`src/rtl/fetch_stage.sv`:
```
// Instruction fetch stage: PC sequencing, stall hold buffer and branch redirect.
// Optional memory-wait counter enabled by defining FETCH_STALL_COUNT_EN.
module fetch_stage (
    input  logic        clk,
    input  logic        reset,
    input  logic        stall,
    input  logic        branch_taken,
    input  logic [15:0] branch_target,
    input  logic        imem_resp,
    input  logic [15:0] imem_rdata,
    output logic        imem_read,
    output logic [15:0] imem_address,
    output logic [15:0] IR_out,
    output logic [15:0] PC_out,
    output logic        load_latch,
    output logic        inject_NOP,
    output logic [15:0] fetch_stall_count
);
    localparam logic [1:0] S_REQ     = 2'd0;
    localparam logic [1:0] S_HOLD    = 2'd1;
    localparam logic [1:0] S_DISCARD = 2'd2;

    logic [1:0]  state;
    logic [15:0] pc, hold_buf, redir;
    logic [15:0] pc_plus2, tgt;

    assign pc_plus2 = pc + 16'd2;
    assign tgt      = branch_target & 16'hFFFE;

    always_comb begin
        imem_address = pc;
        imem_read    = (state != S_HOLD);
        load_latch   = !stall;
        PC_out       = pc_plus2;
        IR_out       = (state == S_HOLD) ? hold_buf : imem_rdata;
        inject_NOP   = 1'b1;
        if (state == S_REQ && imem_resp && !branch_taken)
            inject_NOP = 1'b0;
        if (state == S_HOLD && !branch_taken)
            inject_NOP = 1'b0;
    end

    always_ff @(posedge clk) begin
        if (reset) begin
            state    <= S_REQ;
            pc       <= 16'h0000;
            hold_buf <= 16'h0000;
            redir    <= 16'h0000;
        end else begin
            case (state)
                S_REQ: begin
                    if (branch_taken) begin
                        // Without a response the request is still in flight, so the
                        // address must stay put until the stale data is swallowed.
                        if (imem_resp) begin
                            pc <= tgt;
                        end else begin
                            redir <= tgt;
                            state <= S_DISCARD;
                        end
                    end else if (imem_resp) begin
                        if (stall) begin
                            hold_buf <= imem_rdata;
                            state    <= S_HOLD;
                        end else begin
                            pc <= pc_plus2;
                        end
                    end
                end
                S_HOLD: begin
                    if (branch_taken) begin
                        pc    <= tgt;
                        state <= S_REQ;
                    end else if (!stall) begin
                        pc    <= pc_plus2;
                        state <= S_REQ;
                    end
                end
                S_DISCARD: begin
                    if (branch_taken)
                        redir <= tgt;
                    if (imem_resp) begin
                        pc    <= branch_taken ? tgt : redir;
                        state <= S_REQ;
                    end
                end
                default: state <= S_REQ;
            endcase
        end
    end

`ifdef FETCH_STALL_COUNT_EN
    logic [15:0] stall_cnt;

    always_ff @(posedge clk) begin
        if (reset)
            stall_cnt <= 16'h0000;
        else if (imem_read && !imem_resp && stall_cnt != 16'hFFFF)
            stall_cnt <= stall_cnt + 16'd1;
    end

    assign fetch_stall_count = stall_cnt;
`else
    assign fetch_stall_count = 16'h0000;
`endif

endmodule
```
`config.mk`:
```
export PLATFORM = asap7
export DESIGN_NAME = fetch_stage
export DESIGN_NICKNAME = d
export VERILOG_FILES = /design/src/rtl/fetch_stage.sv
export SDC_FILE = /design/constraint.sdc
export NUM_CORES = 1
export LEC_CHECK = 0
export BUFFER_PORTS_ARGS = -buffer_cell BUFx3_ASAP7_75t_R
export CORE_UTILIZATION = 48
export CORNER = WC
export DETAILED_ROUTE_END_ITERATION = 6
export PLACE_DENSITY_LB_ADDON = 0.12
export SYNTH_ARGS = -nofsm -noshare
export SYNTH_HDL_FRONTEND = slang
export SYNTH_SLANG_ARGS = --single-unit
```
`constraint.sdc`:
```
# times in ps, capacitances in fF
create_clock -name clk -period 390 [get_ports clk]
set_input_delay 0 -clock clk [delete_from_list [all_inputs] [get_ports clk]]
set_output_delay 0 -clock clk [all_outputs]
set_load 3 [all_outputs]
```
== Word-level counts from Yosys, hierarchy flattened ==
Index checks and enable logic that the tools add are counted.

* Bitwise operators: 1
* Equal/unequal tests: 11
* Muxes and demuxes: 22
* Reduce and logical (&&, ||, !) cells: 12
* $add $sub $neg: 1

{| class="wikitable"
|+ Operator list
! cell !! number
|-
| two-way mux 16 bit || 10
|-
| one-hot mux 16 bit (3 select lines) || 1
|-
| one-hot mux 16 bit (2 select lines) || 1
|-
| adder 16 x 2 -> 16 bit (second input constant) || 1
|-
| two-way mux 2 bit || 7
|-
| inequality test 3 bit (second input constant) || 4
|-
| inequality test 2 bit (second input constant) || 4
|-
| one-hot mux 2 bit (3 select lines) || 1
|-
| AND reduction 3 bit || 2
|-
| AND reduction 5 bit || 1
|-
| AND reduction 4 bit || 1
|-
| logical AND 1 bit || 3
|-
| nonzero test 3 bit || 1
|-
| == test 2 x 1 -> 1 bit (second input constant) || 1
|-
| == test 2 bit (second input constant) || 1
|-
| zero test 1 bit || 2
|-
| zero test 2 bit || 1
|-
| two-way mux 1 bit || 2
|-
| inequality test 2 x 1 -> 1 bit (second input constant) || 1
|-
| nonzero test 2 bit || 1
|-
| inverter 1 bit || 1
|}

* Register bits: 50
* Input bits: 37
* Output and inout bits: 67

== Logic depth before layout (Yosys ltp) ==
Gate-level depths: netlist of run 1.

* Word-level depth: 5
* Depth in mapped cells: 8
* Depth with buffers taken out: 5

== Worst setup path after synthesis of run 1 ==
No wires, ideal clock.

* Kind: flip-flop to flip-flop
* Start: register pc[1] (netlist: imem_address[1])
* End: register pc[15] (netlist: imem_address[15])
* Cell stages (with the launch flop): 8
* Library setup time: 30.0 ps
* Period minus slack after synthesis: 495.4 ps
* Path buffers: 2
* Path slack: -105.4 ps
* Required time: 360.0 ps
* Data arrival time: 465.3 ps
* Cell sequence: DFFHQNx1 OR3x1 BUFx6f OR4x1 BUFx6f OR4x1 XNOR2x1 AO221x1

* Longest elaborated chain between the ends: 5
* Elaborated cells between the ends (all ways): 6
* Those cells by class: 1 x add/sub; 5 x mux

{| class="wikitable"
|+ RTL lines
! element !! RTL line !! RTL
|-
| start, declared || 24 || <nowiki>logic [15:0] pc, hold_buf, redir;</nowiki>
|-
| start signal, assigned || 56 || <nowiki>pc <= tgt;</nowiki>
|-
| start signal, assigned || 66 || <nowiki>pc <= pc_plus2;</nowiki>
|-
| start signal, assigned || 72 || <nowiki>pc <= tgt;</nowiki>
|-
| adder 16 x 2 -> 16 bit * || 27 || <nowiki>assign pc_plus2 = pc + 16'd2;</nowiki>
|-
| net PC_out[15] || 14 || <nowiki>output logic [15:0] PC_out,</nowiki>
|-
| two-way mux 16 bit * || 62, 74 ||
|-
| two-way mux 16 bit || 61 || <nowiki>end else if (imem_resp) begin</nowiki>
|-
| two-way mux 16 bit || 52 || <nowiki>if (branch_taken) begin</nowiki>
|-
| one-hot mux 16 bit (3 select lines) * || 50 || <nowiki>case (state)</nowiki>
|}

Mark *: on every way through the listed nets, which the timed path passes. The rest lies on a longest branch. The select of a mux whose other input is x is not followed.
A chain may end at the register's enable or synchronous reset.

== Worst setup path in the final report of run 1 ==
* Start: register pc[1] (netlist: imem_address[1])
* End: output port PC_out[15]

* Longest elaborated chain between the ends: 1

{| class="wikitable"
|+ RTL lines
! element !! RTL line
|-
| adder 16 x 2 -> 16 bit || 27
|-
| end, declared || 14
|}

No other way between the ends.

==> run summary, run 1 <==
CTS Buf Count -> 5
Syn-to-layout area delta -> 45.5%
Netlist cell types -> 29
Startpoint types -> register
Layout Utilization -> 72.0%
M3 Use GR -> 18.8%
Crit share post-route -> 124%
CTS Sinks -> 50
Clock-pin slew on the worst setup and hold paths -> 76 ps
Worst-Margin Slew -> 140 ps
Final setup fails -> 45
Fin. max-slew vios -> 0
Pint -> 222 uW
Failing checks -> negative setup slack
GR Util M4 -> 2.93%
Seq pwr share -> 42.8%
Syn. warnings -> 1
Minimum clock period -> 484 ps
Routed vias/inst -> 6.43
Required time worst endpoint -> 390 ps
Share of cells above drive strength 1 -> 63.4%
Ant. Diodes -> 0
Post-route setup slack -> -94.1 ps
Max transition margin -> 56.3%
Clock power share -> 23.1%
CP arrival -> 484 ps
Die Height -> 11.7 um
Hold path startpoint -> reset
Synthesized cell area -> 45.0 sq um
Critical R2R Launch -> imem_address[1]
P_leak -> 0.901 uW
Initial Utilization -> 49.5%
GRT Residual Overflow -> 0
Mapped Cells -> 384
Row count -> 35
Detailed Route WL -> 1.13 mm
Post-DP HPWL -> 702 um
Fmax -> 2.07 GHz
Post-route DRC -> 0
Combinational power share -> 34.1%
Crit path max-delay cell type -> DFFHQNx2
Largest net degree at the start of global routing -> 33
Final Hold Fails -> 0
Switch share -> 29.8%
Worst-case clock buffer depth -> 2
Yosys reg bits -> 50
Port Buf Inserts -> 86
Max incr delay on CP -> 109 ps
Register area share after synthesis -> 32.4%
Crit path max-delay family -> simple AND/OR/NAND/NOR gates
Nets -> 610
CP Capture Type -> output pin
Worst-Skew Late Latency -> 89 ps
Status -> complete, but fails checks
CTS tree -> done
WHS -> 2.91 ps
Vias in the first global route -> 3796
Core Area -> 90.8 sq um
Clk_skew -> 10.3 ps
Hold Path Class -> primary input to register
Switching power -> 94.7 uW
Pre-antenna DRT Iters -> 4
Starting DRT DRC Count -> 113
Final GP Congestion -> 0.527
Max Cap Viol -> 0
H-tree levels -> 2
Crit path kind -> register to output pin
Drt wl/cell -> 1.75 um
Vias -> 4143
Die Wd -> 11.7 um
CP Launch Point -> imem_address[1]
CP bufs+invs -> 1
Global-route wire length before repair -> 1.69 mm
Syn Area/Cell -> 0.117 sq um
Total Routing Usage GR -> 9.34%
GR Util M2 -> 21.2%
RSZ-0062 raised after global routing -> true
Peak supply drop -> 2340 uV
Cell Chain, Critical Path -> OR3x1 > OR4x1 > OR4x1 > XNOR2x1 > BUFx3
Top-Level Pins -> 104
CTS root buf -> BUFx2
Critical Path Fanout Max -> 6
CP most frequent cell -> OR4x1
Post-route ant nets -> 0
Die area -> 136 sq um
Pwr per Cell Area -> 4860 nW/um^2
Busiest grt layer -> M2
## worst reg2reg max path, delay by kind of cell (launching register included)
family,cells,stage delay [ps]
AND/OR/NAND/NOR,3,214
buffers and inverters,1,32
XOR/XNOR,1,25
flip-flops,1,109
AO/OA/AOI/OAI,1,38
## power groups by stage
stage	Clock [uW]	Sequential, uW	Combinational [uW]
finish	73.4	136	108
global route	76.8	137	113
CTS	73.3	135	100
detailed placement	0	140	84.2
global placement	0	140	84.0
floorplan	0	141	62.7
## sequential cells by signal (all words and copies together) (netlist names)
signal / flops
hold_buf: 16
state: 2
redir: 16
imem_address: 16
## cells in the final DEF, fill, tap and decap left out, types with 7 or more instances in the layout
master,n
INVx1,31
NAND2x1,29
NOR2x1,16
NAND2x2,12
DFFHQNx1,49
XNOR2x2,9
BUFx6f,21
BUFx3,94
TIELOx1,16
AND2x2,7
OR3x1,9
AO21x1,23
OA21x2,13
OA211x2,38
NOR2x2,10
BUFx2,135
## stage by stage
step	total power, uW	instances	TNS (ps)	cell area, sq um	worst slack [ps]
after global routing	326	644	-1732	65.4	-108
final	318	644	-1085	65.4	-94.1
after CTS	309	616	-850	61.4	-91.9
after global placement	224	509	-1.89	52.1	-1.89
after floorplan	203	399	-353	45.8	-87.1
after detailed placement	224	509	-16.2	52.1	-9.08
## synth_stat cells
| library cell | n | area, sq um |
|---|---|---|
| XNOR2x2 | 9 | 1.44 |
| AND4x1 | 3 | 0.306 |
| DFFHQNx1 | 50 | 14.6 |
| AND3x1 | 6 | 0.525 |
| AO221x1 | 2 | 0.292 |
| OR3x1 | 9 | 0.787 |
| XOR2x2 | 1 | 0.160 |
| OA211x2 | 38 | 4.43 |
| AOI21x1 | 3 | 0.350 |
| AO222x2 | 5 | 0.875 |
| BUFx2 | 79 | 5.76 |
| OA21x2 | 13 | 1.33 |
| NOR2x1 | 26 | 2.27 |
| AO22x1 | 3 | 0.394 |
| XNOR2x1 | 1 | 0.175 |
| BUFx6f | 2 | 0.292 |
| AO21x1 | 24 | 2.10 |
| AOI221x1 | 2 | 0.408 |
| OA221x2 | 1 | 0.233 |
| OR2x2 | 5 | 0.437 |
| AND2x2 | 9 | 0.787 |
| INVx1 | 34 | 1.49 |
| AO32x1 | 1 | 0.117 |
| NAND2x1 | 41 | 3.59 |
| TIELOx1 | 1 | 0.0437 |
| OAI21x1 | 6 | 0.700 |
| OR4x1 | 5 | 0.510 |
| AND5x1 | 3 | 0.350 |
| OR5x1 | 2 | 0.233 |
## what timing repair did
item / 4_1_cts / 5_1_grt
pin swaps: 4 / 25
endpoints found under the hold margin: 43 / 22
resized for setup: 27 / 45
gates cloned: 2 / 5
endpoints found under the setup margin: 34 / 64
setup buffers: 9 / 10
hold buffers: 88 / 20
## kinds of logic (layout without fill, tap and decap cells)
group	count (synthesis)	after routing	synth area share [%]
buf+inv	115	290	16.8
simple gates	109	109	21.8
compound gates	98	98	25.0
flops	50	50	32.4
xor+xnor	11	11	3.96
other cells	1	16	0.0973
## routing by layer
metal / routed length, um / vias to the layer above
M5: 43 / 0
M6: 0 / 0
M2: 435 / 2192
M4: 104 / 67
M7: 0 / -
M1: - / 1607
M3: 542 / 277
## final timing paths
check / to / slack [ps] / cells after the start
hold / removal: imem_address[4] / 3 / 5
hold reg to reg: redir[0] / 88 / 2
setup reg to reg: imem_address[15] / -49 / 6
setup / recovery: PC_out[15] / -94 / 5
## area by class of cell
type	instances	area, sq um
inverters	34	1.53
well taps	70	2.04
clock buffers	7	0.875
tie cells	16	0.700
clock inverters	1	0.0729
repair buffers	248	21.4
fillers	488	25.4
flip-flops and latches	50	14.6
multi-input cells	218	24.2
No activity file was read; power rests on OpenSTA's default activity.
==> run 2: changes to the inputs <==
CORE_UTILIZATION = 53   (was 48)
clock period = 454 ps   (was 390 ps; I/O delays follow)
==> run summary, run 2 (synthesis gave the netlist of run 1 again) <==
Syn-to-layout area delta -> 32.6%
Post-route ant nets -> 0 (unchanged)
CTS Buf Count -> 5 (unchanged)
Core Area -> 81.8 sq um (-10%)
GRT Residual Overflow -> 0 (unchanged)
Post-route setup slack -> -25.3 ps (+68.8 ps)
Largest net degree at the start of global routing -> 34 (+3.0%)
RSZ-0062 raised after global routing -> true
Starting DRT DRC Count -> 76 (-33%)
Pint -> 173 uW (-22%)
Die area -> 126 sq um (-7.9%)
Port Buf Inserts -> 86 (unchanged)
Crit share post-route -> 106%
Fill count -> 429 (-12%)
Seq pwr share -> 46.6% (+3.8 points)
Final Hold Fails -> 0 (unchanged)
CTS root buf -> BUFx2
Pwr per Cell Area -> 4190 nW/um^2 (-14%)
Pre-antenna DRT Iters -> 2 (-2)
Worst-Skew Late Latency -> 86 ps (-2 ps)
Leading cell type in the layout, fill and taps excluded -> BUFx2
Ant. Diodes -> 0 (unchanged)
Peak supply drop -> 1590 uV (-32%)
Startpoint types -> register
Vias in the first global route -> 3542 (-6.7%)
Required time worst endpoint -> 454 ps (+64 ps)
Fin. max-slew vios -> 0 (unchanged)
Max Cap Viol -> 0 (unchanged)
Clk_skew -> 8.37 ps (-1.91 ps)
H-tree levels -> 2 (unchanged)
Global-route wire length before repair -> 1.56 mm (-7.7%)
Clock-pin slew on the worst setup and hold paths -> 69 ps (-7 ps)
Detailed Route WL -> 1.03 mm (-8.6%)
CP Capture Type -> output pin
CP arrival -> 479 ps (-5 ps)
Clock power share -> 20.3% (-2.8 points)
CTS tree -> done
Status -> complete, but fails checks
Max transition margin -> 48.2% (-8.1 points)
Vias -> 3900 (-5.9%)
Most frequent cells in the layout -> BUFx2, BUFx3, DFFHQNx1, NAND2x1, OA211x2
Top-Level Pins -> 104 (unchanged)
Final GP Congestion -> 0.535 (+1.6%)
Worst-case clock buffer depth -> 2 (unchanged)
Switching power -> 75.8 uW (-20%)
Nets -> 576 (-5.6%)
Routed vias/inst -> 6.44 (about the same)
Total Routing Usage GR -> 9.51% (+0.17 points)
Critical Path Fanout Max -> 6 (unchanged)
Combinational power share -> 33.1% (-1.0 points)
Crit path kind -> register to output pin
P_leak -> 0.760 uW (-16%)
Hold Path Class -> primary input to register
Failing checks -> negative setup slack
Setup slack at placement -> 24.8 ps (+33.9 ps)
Die Wd -> 11.2 um (-4.0%)
WHS -> 9.28 ps (+6.37 ps)
Final setup fails -> 4 (-91%)
Post-route DRC -> 0 (unchanged)
Post-DP HPWL -> 656 um (-6.6%)
Share of cells above drive strength 1 -> 57.0% (-6.4 points)
Drt wl/cell -> 1.70 um (-2.9%)
Switch share -> 30.4% (+0.54 points)
Fmax -> 2.09 GHz
CTS Sinks -> 50 (unchanged)
Worst-Margin Slew -> 166 ps (+25.9 ps)
Row count -> 33 (-5.7%)
Initial Utilization -> 55.0% (+5.5 points)
Layout Utilization -> 72.9% (+0.88 points)
Minimum clock period -> 479 ps
Die Height -> 11.2 um (-4.0%)
==> run 2: worst paths after layout <==
check	slack [ps]	cells after the start	endpoint	from
worst max-delay path	-25	6	PC_out[11]	imem_address[1]
worst min-delay path	9	4	redir[3]	branch_target[3]
worst max register to register	19	7	imem_address[11]	imem_address[1]
worst min register to register	89	2	redir[0]	redir[0]
==> run 2: layout make-up <==
type | count | area [sq um] | share of cell area, %
Sequential cell | 50 | 14.6 | 24.5
Timing Repair Buffer | 214 | 17.2 | 28.9
Inverter | 34 | 1.50 | 2.52
Multi-Input combinational cell | 218 | 22.9 | 38.5
Clock buffer | 8 | 0.714 | 1.20
Tie cell | 16 | 0.700 | 1.17
Tap cell | 66 | 1.92 | 3.23
==> run 2: critical path, cell delays in order, from the launching register on <==
cell	delay, ps
DFFHQNx2	106
OR3x1	57
OR4x2	90
BUFx6f	37
NOR2x2	15
XNOR2x2	58
BUFx6f	29
==> run 2: layer usage <==
| metal | wire (um) | GRT usage (%) |
|---|---|---|
| M7 | 0 | 0 |
| M6 | 0 | 0 |
| M5 | 49 | 3.12 |
| M4 | 86 | 3.39 |
| M3 | 526 | 19.9 |
| M2 | 367 | 19.9 |
==> run 2: through the flow <==
| step | TNS (ps) | instances | area (sq um) | total power (uW) |
|---|---|---|---|---|
| finish | -86.0 | 606 | 59.6 | 250 |
| global route | -163 | 606 | 59.6 | 258 |
| CTS | -90.6 | 572 | 57.1 | 246 |
| detailed placement | 0 | 484 | 50.2 | 190 |
| global placement | 0 | 484 | 50.2 | 189 |
| floorplan | -43.8 | 399 | 45.7 | 175 |
==> run 2: what timing repair did <==
| item | in CTS | in global routing |
|---|---|---|
| gates resized for setup | 6 | 3 |
| gates cloned | 0 | 0 |
| setup endpoints to repair | 21 | 17 |
| pin swaps | 3 | 2 |
| endpoints found under the hold margin | 43 | 34 |
| hold buffers | 73 | 31 |
| setup buffers | 7 | 3 |
==> run 2: power groups by stage <==
stage               Combinational (uW)  Clock (uW)  Sequential [uW]
floorplan                         53.6           0              121
global placement                  68.8           0              121
detailed placement                69.1           0              121
CTS                               78.4        51.4              117
global route                      86.2        54.3              117
finish                            82.7        50.6              117
==> run 3: changes to the inputs <==
ABC_AREA = 1   (was not set)
CORE_UTILIZATION = 54   (was 53)
==> run summary, run 3 <==
Status -> finished, final reports clean
Peak supply drop -> 1440 uV (-9.0%)
CTS root buf -> BUFx2
Final setup fails -> 0 (-4)
Die Height -> 11.5 um (+2.3%)
Die Wd -> 11.5 um (+2.3%)
Mapped Cells -> 417 (+8.6%)
R2R cell count -> 7 (unchanged)
Nets -> 633 (+9.9%)
Synthesized cell area -> 48.5 sq um (+7.8%)
Top-Level Pins -> 104 (unchanged)
Total Routing Usage GR -> 9.61% (+0.10 points)
Crit share post-route -> 98.8% (-6.8 points)
Required time worst endpoint -> 454 ps (about the same)
Largest net degree at the start of global routing -> 35 (+2.9%)
Fin. max-slew vios -> 0 (unchanged)
CTS Buf Count -> 5 (unchanged)
Worst-Margin Slew -> 155 ps (-10.4 ps)
Syn-to-layout area delta -> 32.6% (about the same)
Syn Area/Cell -> 0.116 sq um (-0.75%)
Share of the synthesized area in the top cell type -> 30.1% (-2.3 points)
Final Hold Fails -> 0 (unchanged)
Max transition margin -> 51.5% (+3.3 points)
Row count -> 34 (+3.0%)
CP endpoint -> PC_out[15]
Global-route wire length before repair -> 1.72 mm (+9.9%)
CTS Sinks -> 50 (unchanged)
Biggest area consumer among synthesized cells -> DFFHQNx1
Finished Cell Area -> 64.3 sq um (+7.8%)
Worst-Skew Late Latency -> 87 ps (about the same)
Post-route ant nets -> 0 (unchanged)
Syn. warnings -> 1 (unchanged)
Vias -> 3970 (+1.8%)
Final GP Congestion -> 0.533 (-0.37%)
CP Capture Type -> output pin
Vias in the first global route -> 4001 (+13%)
Post-DP HPWL -> 720 um (+9.8%)
Port Buf Inserts -> 86 (unchanged)
Critical Path Fanout Max -> 4 (-2)
Netlist cell types -> 37 (+28%)
Hold path startpoint -> branch_target[4]
Initial Utilization -> 56.2% (+1.2 points)
WHS -> 4.63 ps (-4.65 ps)
Routed vias/inst -> 5.97 (-7.2%)
Area contributors post-synth -> DFFHQNx1, NOR2x1, AO21x1
Drt wl/cell -> 1.54 um (-9.3%)
H-tree levels -> 2 (unchanged)
Worst-case clock buffer depth -> 2 (unchanged)
GRT Residual Overflow -> 0 (unchanged)
Ant. Diodes -> 0 (unchanged)
Placed Area -> 55.8 sq um (+11%)
Post-route DRC -> 0 (unchanged)
Most frequent cells in the layout -> BUFx2, BUFx3, NOR2x1, AO21x1, DFFHQNx1
Minimum clock period -> 449 ps (-30.7 ps)
Die area -> 132 sq um (+4.7%)
Detailed Route WL -> 1.02 mm (-0.49%)
Reg2reg end -> redir[1]
Core Area -> 86.3 sq um (+5.5%)
Clock-pin slew on the worst setup and hold paths -> 71 ps (+2 ps)
RSZ-0062 raised after global routing -> true
Ys async rst share -> 0% (unchanged)
Critical R2R Launch -> state[0]
Commonest cells post-synth -> NOR2x1, AO21x1, DFFHQNx1, INVx1, BUFx2
Fill count -> 458 (+6.8%)
Pwr per Cell Area -> 4100 nW/um^2 (-2.1%)
Hold Path Class -> primary input to register
R2R Setup Slk -> 14 ps (-5 ps)
Total Power -> 264 uW (+5.5%)
CTS tree -> done
Pre-antenna DRT Iters -> 6 (+4)
Top-count cell post-synth -> NOR2x1
CP Launch Point -> imem_address[13]
Crit path kind -> register to output pin
Yosys reg bits -> 50 (unchanged)
Main flop type after synthesis -> DFFHQNx1
Share of cells above drive strength 1 -> 46.9% (-10 points)
Clk_skew -> 10.4 ps (+2.04 ps)
Starting DRT DRC Count -> 103 (+36%)
P_leak -> 0.812 uW (+6.8%)
Max Cap Viol -> 0 (unchanged)
Register area share after synthesis -> 30.1% (-2.3 points)
Leading cell type in the layout, fill and taps excluded -> BUFx2
Fmax -> 2.23 GHz (+6.8%)
Startpoint types -> register
CP arrival -> 449 ps (-31 ps)
run 3: cell count changes in the layout (fill, tap and decap cells not counted), moves of 16 or more:
cell,before,now
NOR2x1,24,77
OA211x2,38,1
AO21x1,24,52
BUFx2,126,110
OA21x2,13,29
run 3: worst min path at each step:
stage,endpoint,slack (ps),cells after the start
floorplan,load_latch,11,1
global placement,redir[9],42,2
detailed placement,redir[10],42,2
CTS,redir[15],0.5,6
global route,redir[4],1,5
finish,redir[4],5,5
run 3: kinds of logic (layout without fill, tap and decap cells):
kind of cell | after synthesis | count (layout) | synth area share [%]
XOR/XNOR | 7 | 7 | 2.32
buffers and inverters | 83 | 248 | 11.3
AND/OR/NAND/NOR | 151 | 151 | 29.3
flip-flops | 50 | 50 | 30.1
other | 1 | 16 | 0.0903
AO/OA/AOI/OAI | 125 | 125 | 26.9
run 3: worst max-delay path: stages (launching register included):
cell	delay, ps
DFFHQNx1	118
NOR2x1	41
NAND2x1	35
NOR2x1	33
NAND2x1	36
NOR2x1	29
OR2x2	39
BUFx3	32
run 3: through the flow:
stage               TNS (ps)  setup WS [ps]  instances  utilization, %
floorplan                  0           63.4        432               -
global placement           0           38.6        554            64.7
detailed placement         0           31.6        554            64.7
CTS                        0           1.73        659            73.9
global route           -17.1          -14.9        665            74.5
finish                     0           5.33        665            74.5
run 3: power by group:
group / internal, uW / leakage (uW) / switching (uW)
clock network: 19.1 / 0.0117 / 33.1
logic: 47.1 / 0.665 / 47.1
registers: 111 / 0.135 / 5.34
run 3: area by class of cell:
type | instances | area (sq um) | share of cell area (%)
clock inverter | 1 | 0.102 | 0.159
tap | 68 | 1.98 | 3.08
clock buffer | 7 | 0.642 | 0.998
sequential | 50 | 14.6 | 22.7
multi-input combinational | 283 | 28.4 | 44.3
inverter | 43 | 2.01 | 3.13
timing repair buffer | 197 | 15.8 | 24.6
tie | 16 | 0.700 | 1.09
run 3: per-layer routing:
| metal | routed length [um] | share of wire, % | track usage [%] |
|---|---|---|---|
| M2 | 390 | 38 | 20.8 |
| M3 | 500 | 49 | 19.8 |
| M4 | 84 | 8.2 | 2.92 |
| M5 | 48 | 4.7 | 3.17 |
| M6 | 0 | 0 | 0 |
| M7 | 0 | 0 | 0 |
run 3: repair_timing:
action	in CTS	in global routing
hold endpoints to repair	49	0
setup buffers	12	6
endpoints found under the setup margin	23	26
hold buffers	85	0
pin swaps	0	2
resized for setup	1	7
